**src/rtl/snoop_receptor_if.sv**
```systemverilog
`default_nettype none
// ============================================================================
// Module   : snoop_receptor_if
// Purpose  : Groups the coherence-bus snoop channel and the memory write-back
//            channel of the snoop receptor.
// Ports    : snoop_valid/snoop_ready/snoop_op/snoop_addr - incoming bus message
//            wb_valid/wb_ready/wb_addr/wb_data           - write-back request
// Modports : slave  - the receptor (consumes snoops, produces write-backs)
//            master - the bus/memory side
// Revision : 1.0 - initial release
// ============================================================================
interface snoop_receptor_if #(
    parameter int IDX_W  = 2,
    parameter int TAG_W  = 4,
    parameter int DATA_W = 8
);
    logic                     snoop_valid;
    logic                     snoop_ready;
    logic [1:0]               snoop_op;
    logic [IDX_W+TAG_W-1:0]   snoop_addr;

    logic                     wb_valid;
    logic                     wb_ready;
    logic [IDX_W+TAG_W-1:0]   wb_addr;
    logic [DATA_W-1:0]        wb_data;

    modport slave (
        input  snoop_valid, snoop_op, snoop_addr, wb_ready,
        output snoop_ready, wb_valid, wb_addr, wb_data
    );

    modport master (
        output snoop_valid, snoop_op, snoop_addr, wb_ready,
        input  snoop_ready, wb_valid, wb_addr, wb_data
    );
endinterface
`default_nettype wire

```
**src/rtl/snoop_receptor.sv**
```systemverilog
`default_nettype none
// ============================================================================
// Module   : snoop_receptor
// Purpose  : Bus side of a snooping coherence protocol. Owns the state, tag
//            and data of a small direct-mapped cache, applies transitions
//            caused by remote bus messages and issues a write-back when a
//            remote miss hits a locally exclusive (dirty) line.
// Ports    : clock, reset   - rising-edge clock, asynchronous active-high reset
//            bus            - snoop channel + write-back channel (interface)
//            local_*        - local processor line write
//            probe_*        - combinational read of one line's state and tag
//            hit_count      - saturating count of snoop hits
//            protocol_err   - sticky: invalidate seen on an exclusive line
// Revision : 1.0 - initial release
// ============================================================================
module snoop_receptor #(
    parameter int IDX_W  = 2,
    parameter int TAG_W  = 4,
    parameter int DATA_W = 8
) (
    input  logic              clock,
    input  logic              reset,
    snoop_receptor_if.slave   bus,
    input  logic              local_we,
    input  logic [IDX_W-1:0]  local_index,
    input  logic [TAG_W-1:0]  local_tag,
    input  logic [1:0]        local_state,
    input  logic [DATA_W-1:0] local_data,
    input  logic [IDX_W-1:0]  probe_index,
    output logic [1:0]        probe_state,
    output logic [TAG_W-1:0]  probe_tag,
    output logic [7:0]        hit_count,
    output logic              protocol_err
);
    localparam int LINES  = 2**IDX_W;
    localparam int ADDR_W = IDX_W + TAG_W;

    localparam logic [1:0] OP_READ_MISS  = 2'b00;
    localparam logic [1:0] OP_WRITE_MISS = 2'b01;
    localparam logic [1:0] OP_INVALIDATE = 2'b10;

    localparam logic [1:0] ST_INVALID    = 2'b00;
    localparam logic [1:0] ST_EXCLUSIVE  = 2'b01;
    localparam logic [1:0] ST_SHARED     = 2'b10;

    typedef enum logic [1:0] {
        IDLE      = 2'd0,
        LOOKUP    = 2'd1,
        WRITEBACK = 2'd2
    } fsm_t;

    fsm_t state;
    fsm_t state_next;

    logic [1:0]        line_state [LINES];
    logic [TAG_W-1:0]  line_tag   [LINES];
    logic [DATA_W-1:0] line_data  [LINES];

    logic [1:0]        lat_op;
    logic [ADDR_W-1:0] lat_addr;
    logic [IDX_W-1:0]  lat_idx;
    logic [TAG_W-1:0]  lat_tag;
    logic              hit;

    // Control decoded by the FSM and applied by the datapath register block
    logic       accept;
    logic       local_apply;
    logic       upd_en;
    logic [1:0] upd_val;
    logic       load_wb;
    logic       hit_inc;
    logic       err_set;

    assign lat_idx = lat_addr[IDX_W-1:0];
    assign lat_tag = lat_addr[ADDR_W-1:IDX_W];
    assign hit     = (line_tag[lat_idx] == lat_tag) && (line_state[lat_idx] != ST_INVALID);

    assign probe_state = line_state[probe_index];
    assign probe_tag   = line_tag[probe_index];

    // ------------------------------------------------------------------
    // FSM state register
    // ------------------------------------------------------------------
    always_ff @(posedge clock or posedge reset) begin
        if (reset) begin
            state <= IDLE;
        end else begin
            state <= state_next;
        end
    end

    // ------------------------------------------------------------------
    // FSM next state and control decode
    // ------------------------------------------------------------------
    always_comb begin
        state_next      = state;
        bus.snoop_ready = 1'b0;
        bus.wb_valid    = 1'b0;
        accept          = 1'b0;
        local_apply     = 1'b0;
        upd_en          = 1'b0;
        upd_val         = ST_INVALID;
        load_wb         = 1'b0;
        hit_inc         = 1'b0;
        err_set         = 1'b0;

        case (state)
            IDLE: begin
                // A local write owns the array this cycle; the snoop waits.
                bus.snoop_ready = !local_we;
                local_apply     = local_we;
                if (bus.snoop_valid && !local_we) begin
                    accept     = 1'b1;
                    state_next = LOOKUP;
                end
            end

            LOOKUP: begin
                state_next = IDLE;
                if (hit) begin
                    hit_inc = 1'b1;
                    case (lat_op)
                        OP_READ_MISS: begin
                            if (line_state[lat_idx] == ST_EXCLUSIVE) begin
                                load_wb    = 1'b1;
                                state_next = WRITEBACK;
                            end
                        end
                        OP_WRITE_MISS: begin
                            if (line_state[lat_idx] == ST_EXCLUSIVE) begin
                                load_wb    = 1'b1;
                                state_next = WRITEBACK;
                            end else begin
                                upd_en  = 1'b1;
                                upd_val = ST_INVALID;
                            end
                        end
                        OP_INVALIDATE: begin
                            // Nobody else may hold a copy of an exclusive line,
                            // so a remote invalidate of one is a protocol error.
                            upd_en  = 1'b1;
                            upd_val = ST_INVALID;
                            err_set = (line_state[lat_idx] == ST_EXCLUSIVE);
                        end
                        default: ;
                    endcase
                end
            end

            WRITEBACK: begin
                bus.wb_valid = 1'b1;
                if (bus.wb_ready) begin
                    upd_en     = 1'b1;
                    upd_val    = (lat_op == OP_READ_MISS) ? ST_SHARED : ST_INVALID;
                    state_next = IDLE;
                end
            end

            default: state_next = IDLE;
        endcase
    end

    // ------------------------------------------------------------------
    // Line array, latched snoop, write-back registers and status
    // ------------------------------------------------------------------
    always_ff @(posedge clock or posedge reset) begin
        if (reset) begin
            for (int i = 0; i < LINES; i++) begin
                line_state[i[IDX_W-1:0]] <= ST_INVALID;
                line_tag[i[IDX_W-1:0]]   <= '0;
                line_data[i[IDX_W-1:0]]  <= '0;
            end
            lat_op       <= '0;
            lat_addr     <= '0;
            bus.wb_addr  <= '0;
            bus.wb_data  <= '0;
            hit_count    <= '0;
            protocol_err <= 1'b0;
        end else begin
            if (local_apply) begin
                // The reserved encoding is stored as invalid.
                line_state[local_index] <= (local_state == 2'b11) ? ST_INVALID : local_state;
                line_tag[local_index]   <= local_tag;
                line_data[local_index]  <= local_data;
            end
            if (upd_en) begin
                line_state[lat_idx] <= upd_val;
            end
            if (accept) begin
                lat_op   <= bus.snoop_op;
                lat_addr <= bus.snoop_addr;
            end
            if (load_wb) begin
                bus.wb_addr <= {line_tag[lat_idx], lat_idx};
                bus.wb_data <= line_data[lat_idx];
            end
            if (hit_inc && (hit_count != 8'hFF)) begin
                hit_count <= hit_count + 8'd1;
            end
            if (err_set) begin
                protocol_err <= 1'b1;
            end
        end
    end
endmodule
`default_nettype wire

```
**src/flat_wrapper.sv**
```systemverilog
// flat-port wrapper written by rule: the top's interface ports become plain ports
module snoop_receptor_flat 
#(
    parameter int IDX_W  = 2,
    parameter int TAG_W  = 4,
    parameter int DATA_W = 8
)
  (clock, reset, local_we, local_index, local_tag, local_state, local_data, probe_index, probe_state, probe_tag, hit_count, protocol_err, bus_snoop_valid, bus_snoop_op, bus_snoop_addr, bus_wb_ready, bus_snoop_ready, bus_wb_valid, bus_wb_addr, bus_wb_data);
  snoop_receptor_if #(.IDX_W(IDX_W), .TAG_W(TAG_W), .DATA_W(DATA_W)) bus_i ();
  input  logic clock;
  input  logic reset;
  input  logic local_we;
  input  logic [IDX_W-1:0] local_index;
  input  logic [TAG_W-1:0] local_tag;
  input  logic [1:0] local_state;
  input  logic [DATA_W-1:0] local_data;
  input  logic [IDX_W-1:0] probe_index;
  output logic [1:0] probe_state;
  output logic [TAG_W-1:0] probe_tag;
  output logic [7:0] hit_count;
  output logic protocol_err;
  input wire logic [$bits(bus_i.snoop_valid)-1:0] bus_snoop_valid;
  input wire logic [$bits(bus_i.snoop_op)-1:0] bus_snoop_op;
  input wire logic [$bits(bus_i.snoop_addr)-1:0] bus_snoop_addr;
  input wire logic [$bits(bus_i.wb_ready)-1:0] bus_wb_ready;
  output wire logic [$bits(bus_i.snoop_ready)-1:0] bus_snoop_ready;
  output wire logic [$bits(bus_i.wb_valid)-1:0] bus_wb_valid;
  output wire logic [$bits(bus_i.wb_addr)-1:0] bus_wb_addr;
  output wire logic [$bits(bus_i.wb_data)-1:0] bus_wb_data;
  assign bus_i.snoop_valid = bus_snoop_valid;
  assign bus_i.snoop_op = bus_snoop_op;
  assign bus_i.snoop_addr = bus_snoop_addr;
  assign bus_i.wb_ready = bus_wb_ready;
  assign bus_snoop_ready = bus_i.snoop_ready;
  assign bus_wb_valid = bus_i.wb_valid;
  assign bus_wb_addr = bus_i.wb_addr;
  assign bus_wb_data = bus_i.wb_data;
  snoop_receptor #(.IDX_W(IDX_W), .TAG_W(TAG_W), .DATA_W(DATA_W)) u_core (.clock(clock), .reset(reset), .bus(bus_i), .local_we(local_we), .local_index(local_index), .local_tag(local_tag), .local_state(local_state), .local_data(local_data), .probe_index(probe_index), .probe_state(probe_state), .probe_tag(probe_tag), .hit_count(hit_count), .protocol_err(protocol_err));
endmodule
```
**config.mk**
```make
export PLATFORM = asap7
export DESIGN_NAME = snoop_receptor_flat
export DESIGN_NICKNAME = d
export VERILOG_FILES = /design/src/rtl/snoop_receptor_if.sv /design/src/rtl/snoop_receptor.sv /design/src/flat_wrapper.sv
export SDC_FILE = /design/constraint.sdc
export NUM_CORES = 1
export LEC_CHECK = 0
export ABC_AREA = 1
export BUFFER_PORTS_ARGS = -buffer_cell BUFx2_ASAP7_75t_R
export CAP_MARGIN = 20
export CORE_ASPECT_RATIO = 0.7
export CORE_MARGIN = 2.5
export CORE_UTILIZATION = 30
export CORNER = TC
export CTS_CLUSTER_DIAMETER = 20
export DETAILED_ROUTE_END_ITERATION = 10
export PLACE_DENSITY_LB_ADDON = 0.15
export SYNTH_ARGS = -nofsm -noshare
export SYNTH_HDL_FRONTEND = slang
export SYNTH_SLANG_ARGS = --single-unit
```
**constraint.sdc**
```tcl
# times in ps, capacitances in fF
create_clock -name clock -period 670 [get_ports clock]
set_clock_uncertainty 5 [all_clocks]
set_input_delay 134 -clock clock [delete_from_list [all_inputs] [get_ports clock]]
set_output_delay 134 -clock clock [all_outputs]
set_load 2 [all_outputs]
```
==> results of run 1 <==
how the worst max path moves through the flow:
stage                             from                     to  slack, ps  depth (start not counted)
global placement    u_core.lat_addr[0]  u_core.bus.wb_data[1]        178                          8
detailed placement  u_core.lat_addr[0]  u_core.bus.wb_data[0]        167                          8
global route        u_core.lat_addr[0]  u_core.bus.wb_data[0]        143                          8
CTS                 u_core.lat_addr[0]  u_core.bus.wb_data[0]        168                          8
floorplan               probe_index[0]           probe_tag[0]        297                          5
finish              u_core.lat_addr[0]  u_core.bus.wb_data[2]        159                          8
registers in the layout (all words and copies together) (netlist names), 6 cells and up:
name and flops:
u_core.line_data 32, u_core.line_tag 16, u_core.bus.wb_data 8, u_core.hit_count 8, u_core.line_state 8, u_core.bus.wb_addr 6
u_core.lat_addr 6
per-layer routing:
layer | vias to the layer above | part of all wire, %
M7 | - | 0
M6 | 0 | 0
M5 | 0 | 2.5
M4 | 45 | 7.6
M3 | 231 | 43
M2 | 3084 | 46
M1 | 2053 | -
cells in the final DEF (no fill, tap or decap), types with 2 or more instances in the layout:
master       count
OA21x2           8
INVx5            3
NAND2x2          2
AND3x1           9
INVx3            5
INVx2            2
OAI22x1         10
NOR2x1          77
NOR2x2          11
DFFASRHQNx1     89
XOR2x2           7
INVx1           87
NAND2x1         50
BUFx2           61
AO221x1          8
BUFx4            9
NAND3x1         25
AND2x2           5
OR3x1            9
AOI21x1         14
TIEHIx1         89
BUFx3            8
OAI21x1         41
AOI22x1          2
AO21x1          87
stage by stage:
| step | power (W) | cells | cell area [sq um] |
|---|---|---|---|
| after global routing | 0.000465 | 823 | 90.5 |
| after floorplan | 0.000330 | 671 | 83.8 |
| after detailed placement | 0.000353 | 807 | 88.6 |
| after global placement | 0.000352 | 807 | 88.6 |
| after CTS | 0.000449 | 823 | 90.5 |
| final | 0.000445 | 823 | 90.5 |
cell families (layout without fill, tap and decap cells):
logic type | Yosys count | in the layout | synth area share [%]
xor+xnor | 7 | 7 | 1.40
compound gates | 170 | 170 | 22.2
flops | 89 | 89 | 42.2
simple gates | 191 | 191 | 24.7
buf+inv | 125 | 179 | 9.46
other cells | 1 | 89 | 0.0547
layout make-up:
type                       instances  share of cell area, %
multi-input combinational        368                   42.7
sequential                        89                   37.3
timing repair buffer              69                   5.69
inverter                          94                   4.77
tie                               89                   4.30
tap                               98                   3.16
clock buffer                      10                   1.21
clock inverter                     6                  0.918
power by group:
group,total (W),internal [W],switching [W]
combinational,0.000163,0.0000659,0.0000976
clock,0.0000967,0.0000350,0.0000617
sequential,0.000185,0.000155,0.0000304
total,0.000445,0.000255,0.000190
==> summary.md, run 1 <==
| Metric | Value |
|---|---|
| Detail Route M3 WL | 836 um |
| CTS Buffer Depth | 2 |
| CTS buffer count | 9 |
| Gpl congestion | 0.529 |
| Global routing usage on M2 | 12.7% |
| DR DRC count | 0 |
| Setup ws final | 159 ps |
| Fillers | 1291 |
| Worst r2r path cells | 8 |
| Final TNS setup | 0 ps |
| Grt M3 use | 9.19% |
| Leak | 56.5 nW |
| Pwr Density | 4920 mW/mm^2 |
| RSZ-0062 raised after global routing | no |
| Worst path max stage delay | 135 ps |
| CP cell instances | NAND2x1 > OAI22x1 > OAI21x1 > NAND2x1 > AND2x2 > NAND3x1 > OAI21x1 > NAND2x1 |
| Startpoint types | register |
| Number of global-route vias before repair | 5005 |
| WP buf/inv | 0 |
| Gr ovfl total | 0 |
| Synth Cell Area | 80.0 sq um |
| Site row count | 49 |
| Place WS | 167 ps |
| First-pass GRT wire length | 2940 um |
| Clk sinks | 89 |
| RR Startpoint | u_core.lat_addr[0] |
| Hold Fails Final Rpt | 0 |
| Register Area | 33.7 sq um |
| Share of layout cells above drive strength 1 | 17.5% |
| Worst skew pair latency | 69 ps |
| Post-synth top area share | 42.2% |
| Final Util | 35.2% |
| Wire length per cell | 2.34 um |
| Hold Path Cell Cnt | 1 |
| Asr flop ratio synth | 100% |
| Avg Cell Area, Syn | 0.137 sq um |
| Synthesized netlist cell count | 583 |
| Outcome | complete, no violations |
| Routed length on M4 | 147 um |
| Final setup viols | 0 |
| Slowest-stage cell, CP | DFFASRHQNx1 |
| Max cap viols | 0 |
| Cell mode on critical path | NAND2x1 |
| Post-route minimum period | 511 ps |
| Antenna Cells | 0 |
| Worst reg2reg setup slack | 159 ps |
| Routed vias | 5413 |
| Max Freq | 1960 MHz |
| Core area | 257 sq um |
| Max VDD drop | 0.00126 V |
| Largest net degree at the start of global routing | 55 |
| Fin nets | 751 |
| H-tree depth | 3 |
| Sequential element share of the synthesized area | 42.2% |
| YS warnings | 1 |
| WL M2 | 892 um |
| Commonest register cell after synthesis | DFFASRHQNx1 |
| CP max FO | 15 |
| Post-route ant nets | 0 |
| Worst hold slack | 51.3 ps |
| Port bufs | 61 |
| CP Data Required Time | 714 ps |
| Routed WL | 1930 um |
| Root buf cell | BUFx4 |
| Fin. max-slew vios | 0 |
| RR Endpoint | u_core.bus.wb_data[2] |
| Top Usage Layer GRT | M2 |
| Period utilization | 76.3% |
| Vias per cell | 6.58 |
| Post-CTS Repair Setup Buffers | 0 |
| Crit-path leading delay family | simple AND/OR/NAND/NOR gates |
| Synth cell count leaders | DFFASRHQNx1 (89), INVx1 (88), AO21x1 (87), NOR2x1 (77), NAND2x1 (50) |
| Global Route Usage Sum | 5.13% |
| Most frequent cell after synthesis | DFFASRHQNx1 |
| Relative slew slack | 37.7% |
| CTS clk-pin slew, worst paths | 31 ps |
| Synthesis-stage register bit count | 89 |
| Synth area leader | DFFASRHQNx1 |
| Chip Width | 24.5 um |
| Ranking of synthesized cells by area | DFFASRHQNx1 (42%), AO21x1 (9.5%), NOR2x1 (8.4%) |
| TritonCTS clock tree | done |
| Synth-to-layout area growth | 13.2% |
| IO Count | 62 |
| Chip height | 18.7 um |
| Starting density of the core | 31.1% |
| Post-CTS sizing | 0 |
| Hpwl dp | 1450 um |
| Initial DRC Count | 128 |
| Die area | 458 sq um |
| Hold WC Path Type | register to register |
| Hold Crit Endpoint | u_core.hit_count[5] |
| Worst-margin pin slew | 199 ps |
| Worst Path Arrival | 556 ps |
| M4 Use GR | 2.13% |
| Footprint of the multi-input gates | 38.7 sq um |
| Initial DRT Pass Iterations | 4 |
| Hold buffer count at CTS | 0 |
| WS Path Type | register to register |
| Crit end category | register |
| Hold path startpoint | u_core.hit_count[5] |
| Netlist cell types | 30 |
Note: power is estimated with default switching activity, not from simulation.
==> run 2: changes to the inputs <==
Clock period 670 ps to 520 ps, I/O delays scaled along.
==> run 2 against run 1 <==
Effect of this change: wire length is 2.3% lower; sequential power is 29% higher; final cell count is 0.49% higher; hold slack worse by 3.3 ps; count of clock-buffer cells in the layout is 1 higher; utilization is 0.057 points higher; maximum frequency is 18% higher; critical endpoint is now u_core.bus.wb_data[5]; largest cell class unchanged; largest power group unchanged.
==> summary.md, run 2 (synthesized netlist as in run 1, its figures left out) <==
| Metric | Value |
|---|---|
| Outcome | complete, no violations |
| H-tree depth | 3 (unchanged) |
| Max FFs per register | 32 (unchanged) |
| Max VDD drop | 0.00158 V (+25%) |
| Global Route Usage Sum | 5.00% (-0.13 points) |
| TritonCTS clock tree | done |
| CP cell instances | NOR2x2 > INVx3 > OAI22x1 > OAI21x1 > NAND2x1 > AND2x2 > NAND3x1 > OAI21x1 > NAND2x1 |
| Fin nets | 755 (+0.53%) |
| Setup ws final | 86.6 ps (-72.2 ps) |
| Routed length on M4 | 161 um (+9.5%) |
| RR Startpoint | u_core.lat_addr[0] |
| IO Count | 62 (unchanged) |
| Fin. max-slew vios | 0 (unchanged) |
| Post-route ant nets | 0 (unchanged) |
| Hold Crit Endpoint | u_core.lat_addr[3] |
| WL M2 | 864 um (-3.1%) |
| Gpl congestion | 0.549 (+3.8%) |
| CTS Buffer Depth | 2 (unchanged) |
| DR DRC count | 0 (unchanged) |
| Final TNS setup | 0 ps (unchanged) |
| Gr ovfl total | 0 (unchanged) |
| Leak | 57.0 nW (+0.88%) |
| Startpoint types | register |
| Worst-margin pin slew | 224 ps (+24.8 ps) |
| Port bufs | 61 (unchanged) |
| WP buf/inv | 1 (+1) |
| Crit end category | register |
| CP Data Required Time | 564 ps (-150 ps) |
| Starting density of the core | 31.1% (unchanged) |
| Chip Width | 24.5 um (unchanged) |
| Routed vias | 5477 (+1.2%) |
| Fillers | 1233 (-4.5%) |
| Max cap viols | 0 (unchanged) |
| Post-route minimum period | 433 ps (-77.8 ps) |
| Final setup viols | 0 (unchanged) |
| Hold path startpoint | bus_snoop_addr[3] |
| First-pass GRT wire length | 2870 um (-2.3%) |
| Worst hold slack | 48.0 ps (-3.33 ps) |
| Most frequent cells in the layout | DFFASRHQNx1 (89), TIEHIx1 (89), AO21x1 (87), INVx1 (87), NOR2x1 (77) |
| RSZ-0062 raised after global routing | no |
| Pwr Total | 0.000572 W (+29%) |
| Place WS | 93.4 ps (-73.5 ps) |
| Antenna Cells | 0 (unchanged) |
| Largest net degree at the start of global routing | 66 (+20%) |
| WS Path Type | register to register |
| Hold buffer count at CTS | 0 (unchanged) |
| Post-CTS Repair Setup Buffers | 0 (unchanged) |
| Register bank with the most flops | u_core.line_data |
| Hold Path Cell Cnt | 2 (+1) |
| Placement Cell Area | 89.0 sq um (+0.46%) |
| Die area | 458 sq um (unchanged) |
| Clk sinks | 89 (unchanged) |
| Number of global-route vias before repair | 4868 (-2.7%) |
| Post-CTS sizing | 0 (unchanged) |
| Wire length per cell | 2.28 um (-2.8%) |
| Root buf cell | BUFx4 |
| Site row count | 49 (unchanged) |
| Worst setup path startpoint | u_core.lat_addr[0] |
| Slowest-stage cell, CP | DFFASRHQNx1 |
| Worst path max stage delay | 107 ps (-29 ps) |
| CP max FO | 14 (-1) |
| Vias per cell | 6.62 (+0.69%) |
| Synth-to-layout area growth | 13.3% |
| Initial DRC Count | 104 (-19%) |
| Crit-path leading delay family | simple AND/OR/NAND/NOR gates |
| Worst reg2reg setup slack | 87 ps (-72 ps) |
| Hpwl dp | 1420 um (-2.0%) |
| Pwr Density | 6310 mW/mm^2 (+28%) |
| Relative slew slack | 29.9% (-7.7 points) |
| Biggest regs | u_core.line_data x32, u_core.line_tag x16 |
| Max Freq | 2310 MHz (+18%) |
| Chip height | 18.7 um (unchanged) |
| Design Area, Final | 90.7 sq um (+0.16%) |
| Share of layout cells above drive strength 1 | 18.0% (+0.45 points) |
| Worst skew pair latency | 68 ps (about the same) |
| RR Endpoint | u_core.bus.wb_data[5] |
| Detail Route M3 WL | 792 um (-5.3%) |
| CTS clk-pin slew, worst paths | 28 ps (-3 ps) |
| Initial DRT Pass Iterations | 4 (unchanged) |
| Hold Fails Final Rpt | 0 (unchanged) |
| CTS buffer count | 9 (unchanged) |
| Worst Path Arrival | 477 ps (-78 ps) |
| Period utilization | 83.3% (+7.1 points) |
| Hold WC Path Type | input port to register |
| Core area | 257 sq um (unchanged) |
| Worst r2r path cells | 9 (+1) |
| Routed WL | 1880 um (-2.3%) |
## run 2: per-layer routing
metal  part of all wire, %  global-route usage (%)
M7                       0                       0
M6                       0                       0
M4                     8.6                    2.25
M5                     3.3                    1.40
M2                      46                    12.5
M3                      42                    8.40
## run 2: worst max path at each step
stage                     slack [ps]  cells past startpoint                     to
final                             87                      9  u_core.bus.wb_data[5]
after global routing              73                      9  u_core.bus.wb_data[5]
after CTS                         92                      9  u_core.bus.wb_data[5]
after detailed placement          93                      9  u_core.bus.wb_data[0]
after global placement            98                     10  u_core.bus.wb_data[4]
after floorplan                  170                     13   u_core.line_state[4]
## run 2: report_power, final
group | switching (W) | internal, W
Sequential | 0.0000396 | 0.000199
Clock | 0.0000755 | 0.0000464
Combinational | 0.000125 | 0.0000864
## run 2: layout make-up
cell class | instances | area, sq um | area share (%)
Multi-Input combinational cell | 368 | 38.7 | 42.6
Tie cell | 89 | 3.89 | 4.29
Clock inverter | 5 | 0.467 | 0.515
Inverter | 94 | 4.32 | 4.76
Sequential cell | 89 | 33.7 | 37.2
Tap cell | 98 | 2.86 | 3.15
Clock buffer | 11 | 1.20 | 1.32
Timing Repair Buffer | 73 | 5.55 | 6.13
## run 2: worst reg2reg max path, stage delays in order, from the launching register on
cell	delay, ps
DFFASRHQNx1	107
NOR2x2	50
INVx3	39
OAI22x1	23
OAI21x1	16
NAND2x1	17
AND2x2	27
NAND3x1	77
OAI21x1	36
NAND2x1	19
## run 2: metrics by stage
stage | util [%] | std cells
finish | 35.3 | 827
detailed placement | 34.6 | 811
CTS | 35.3 | 827
global placement | 34.6 | 811
global route | 35.3 | 827
floorplan | - | 671
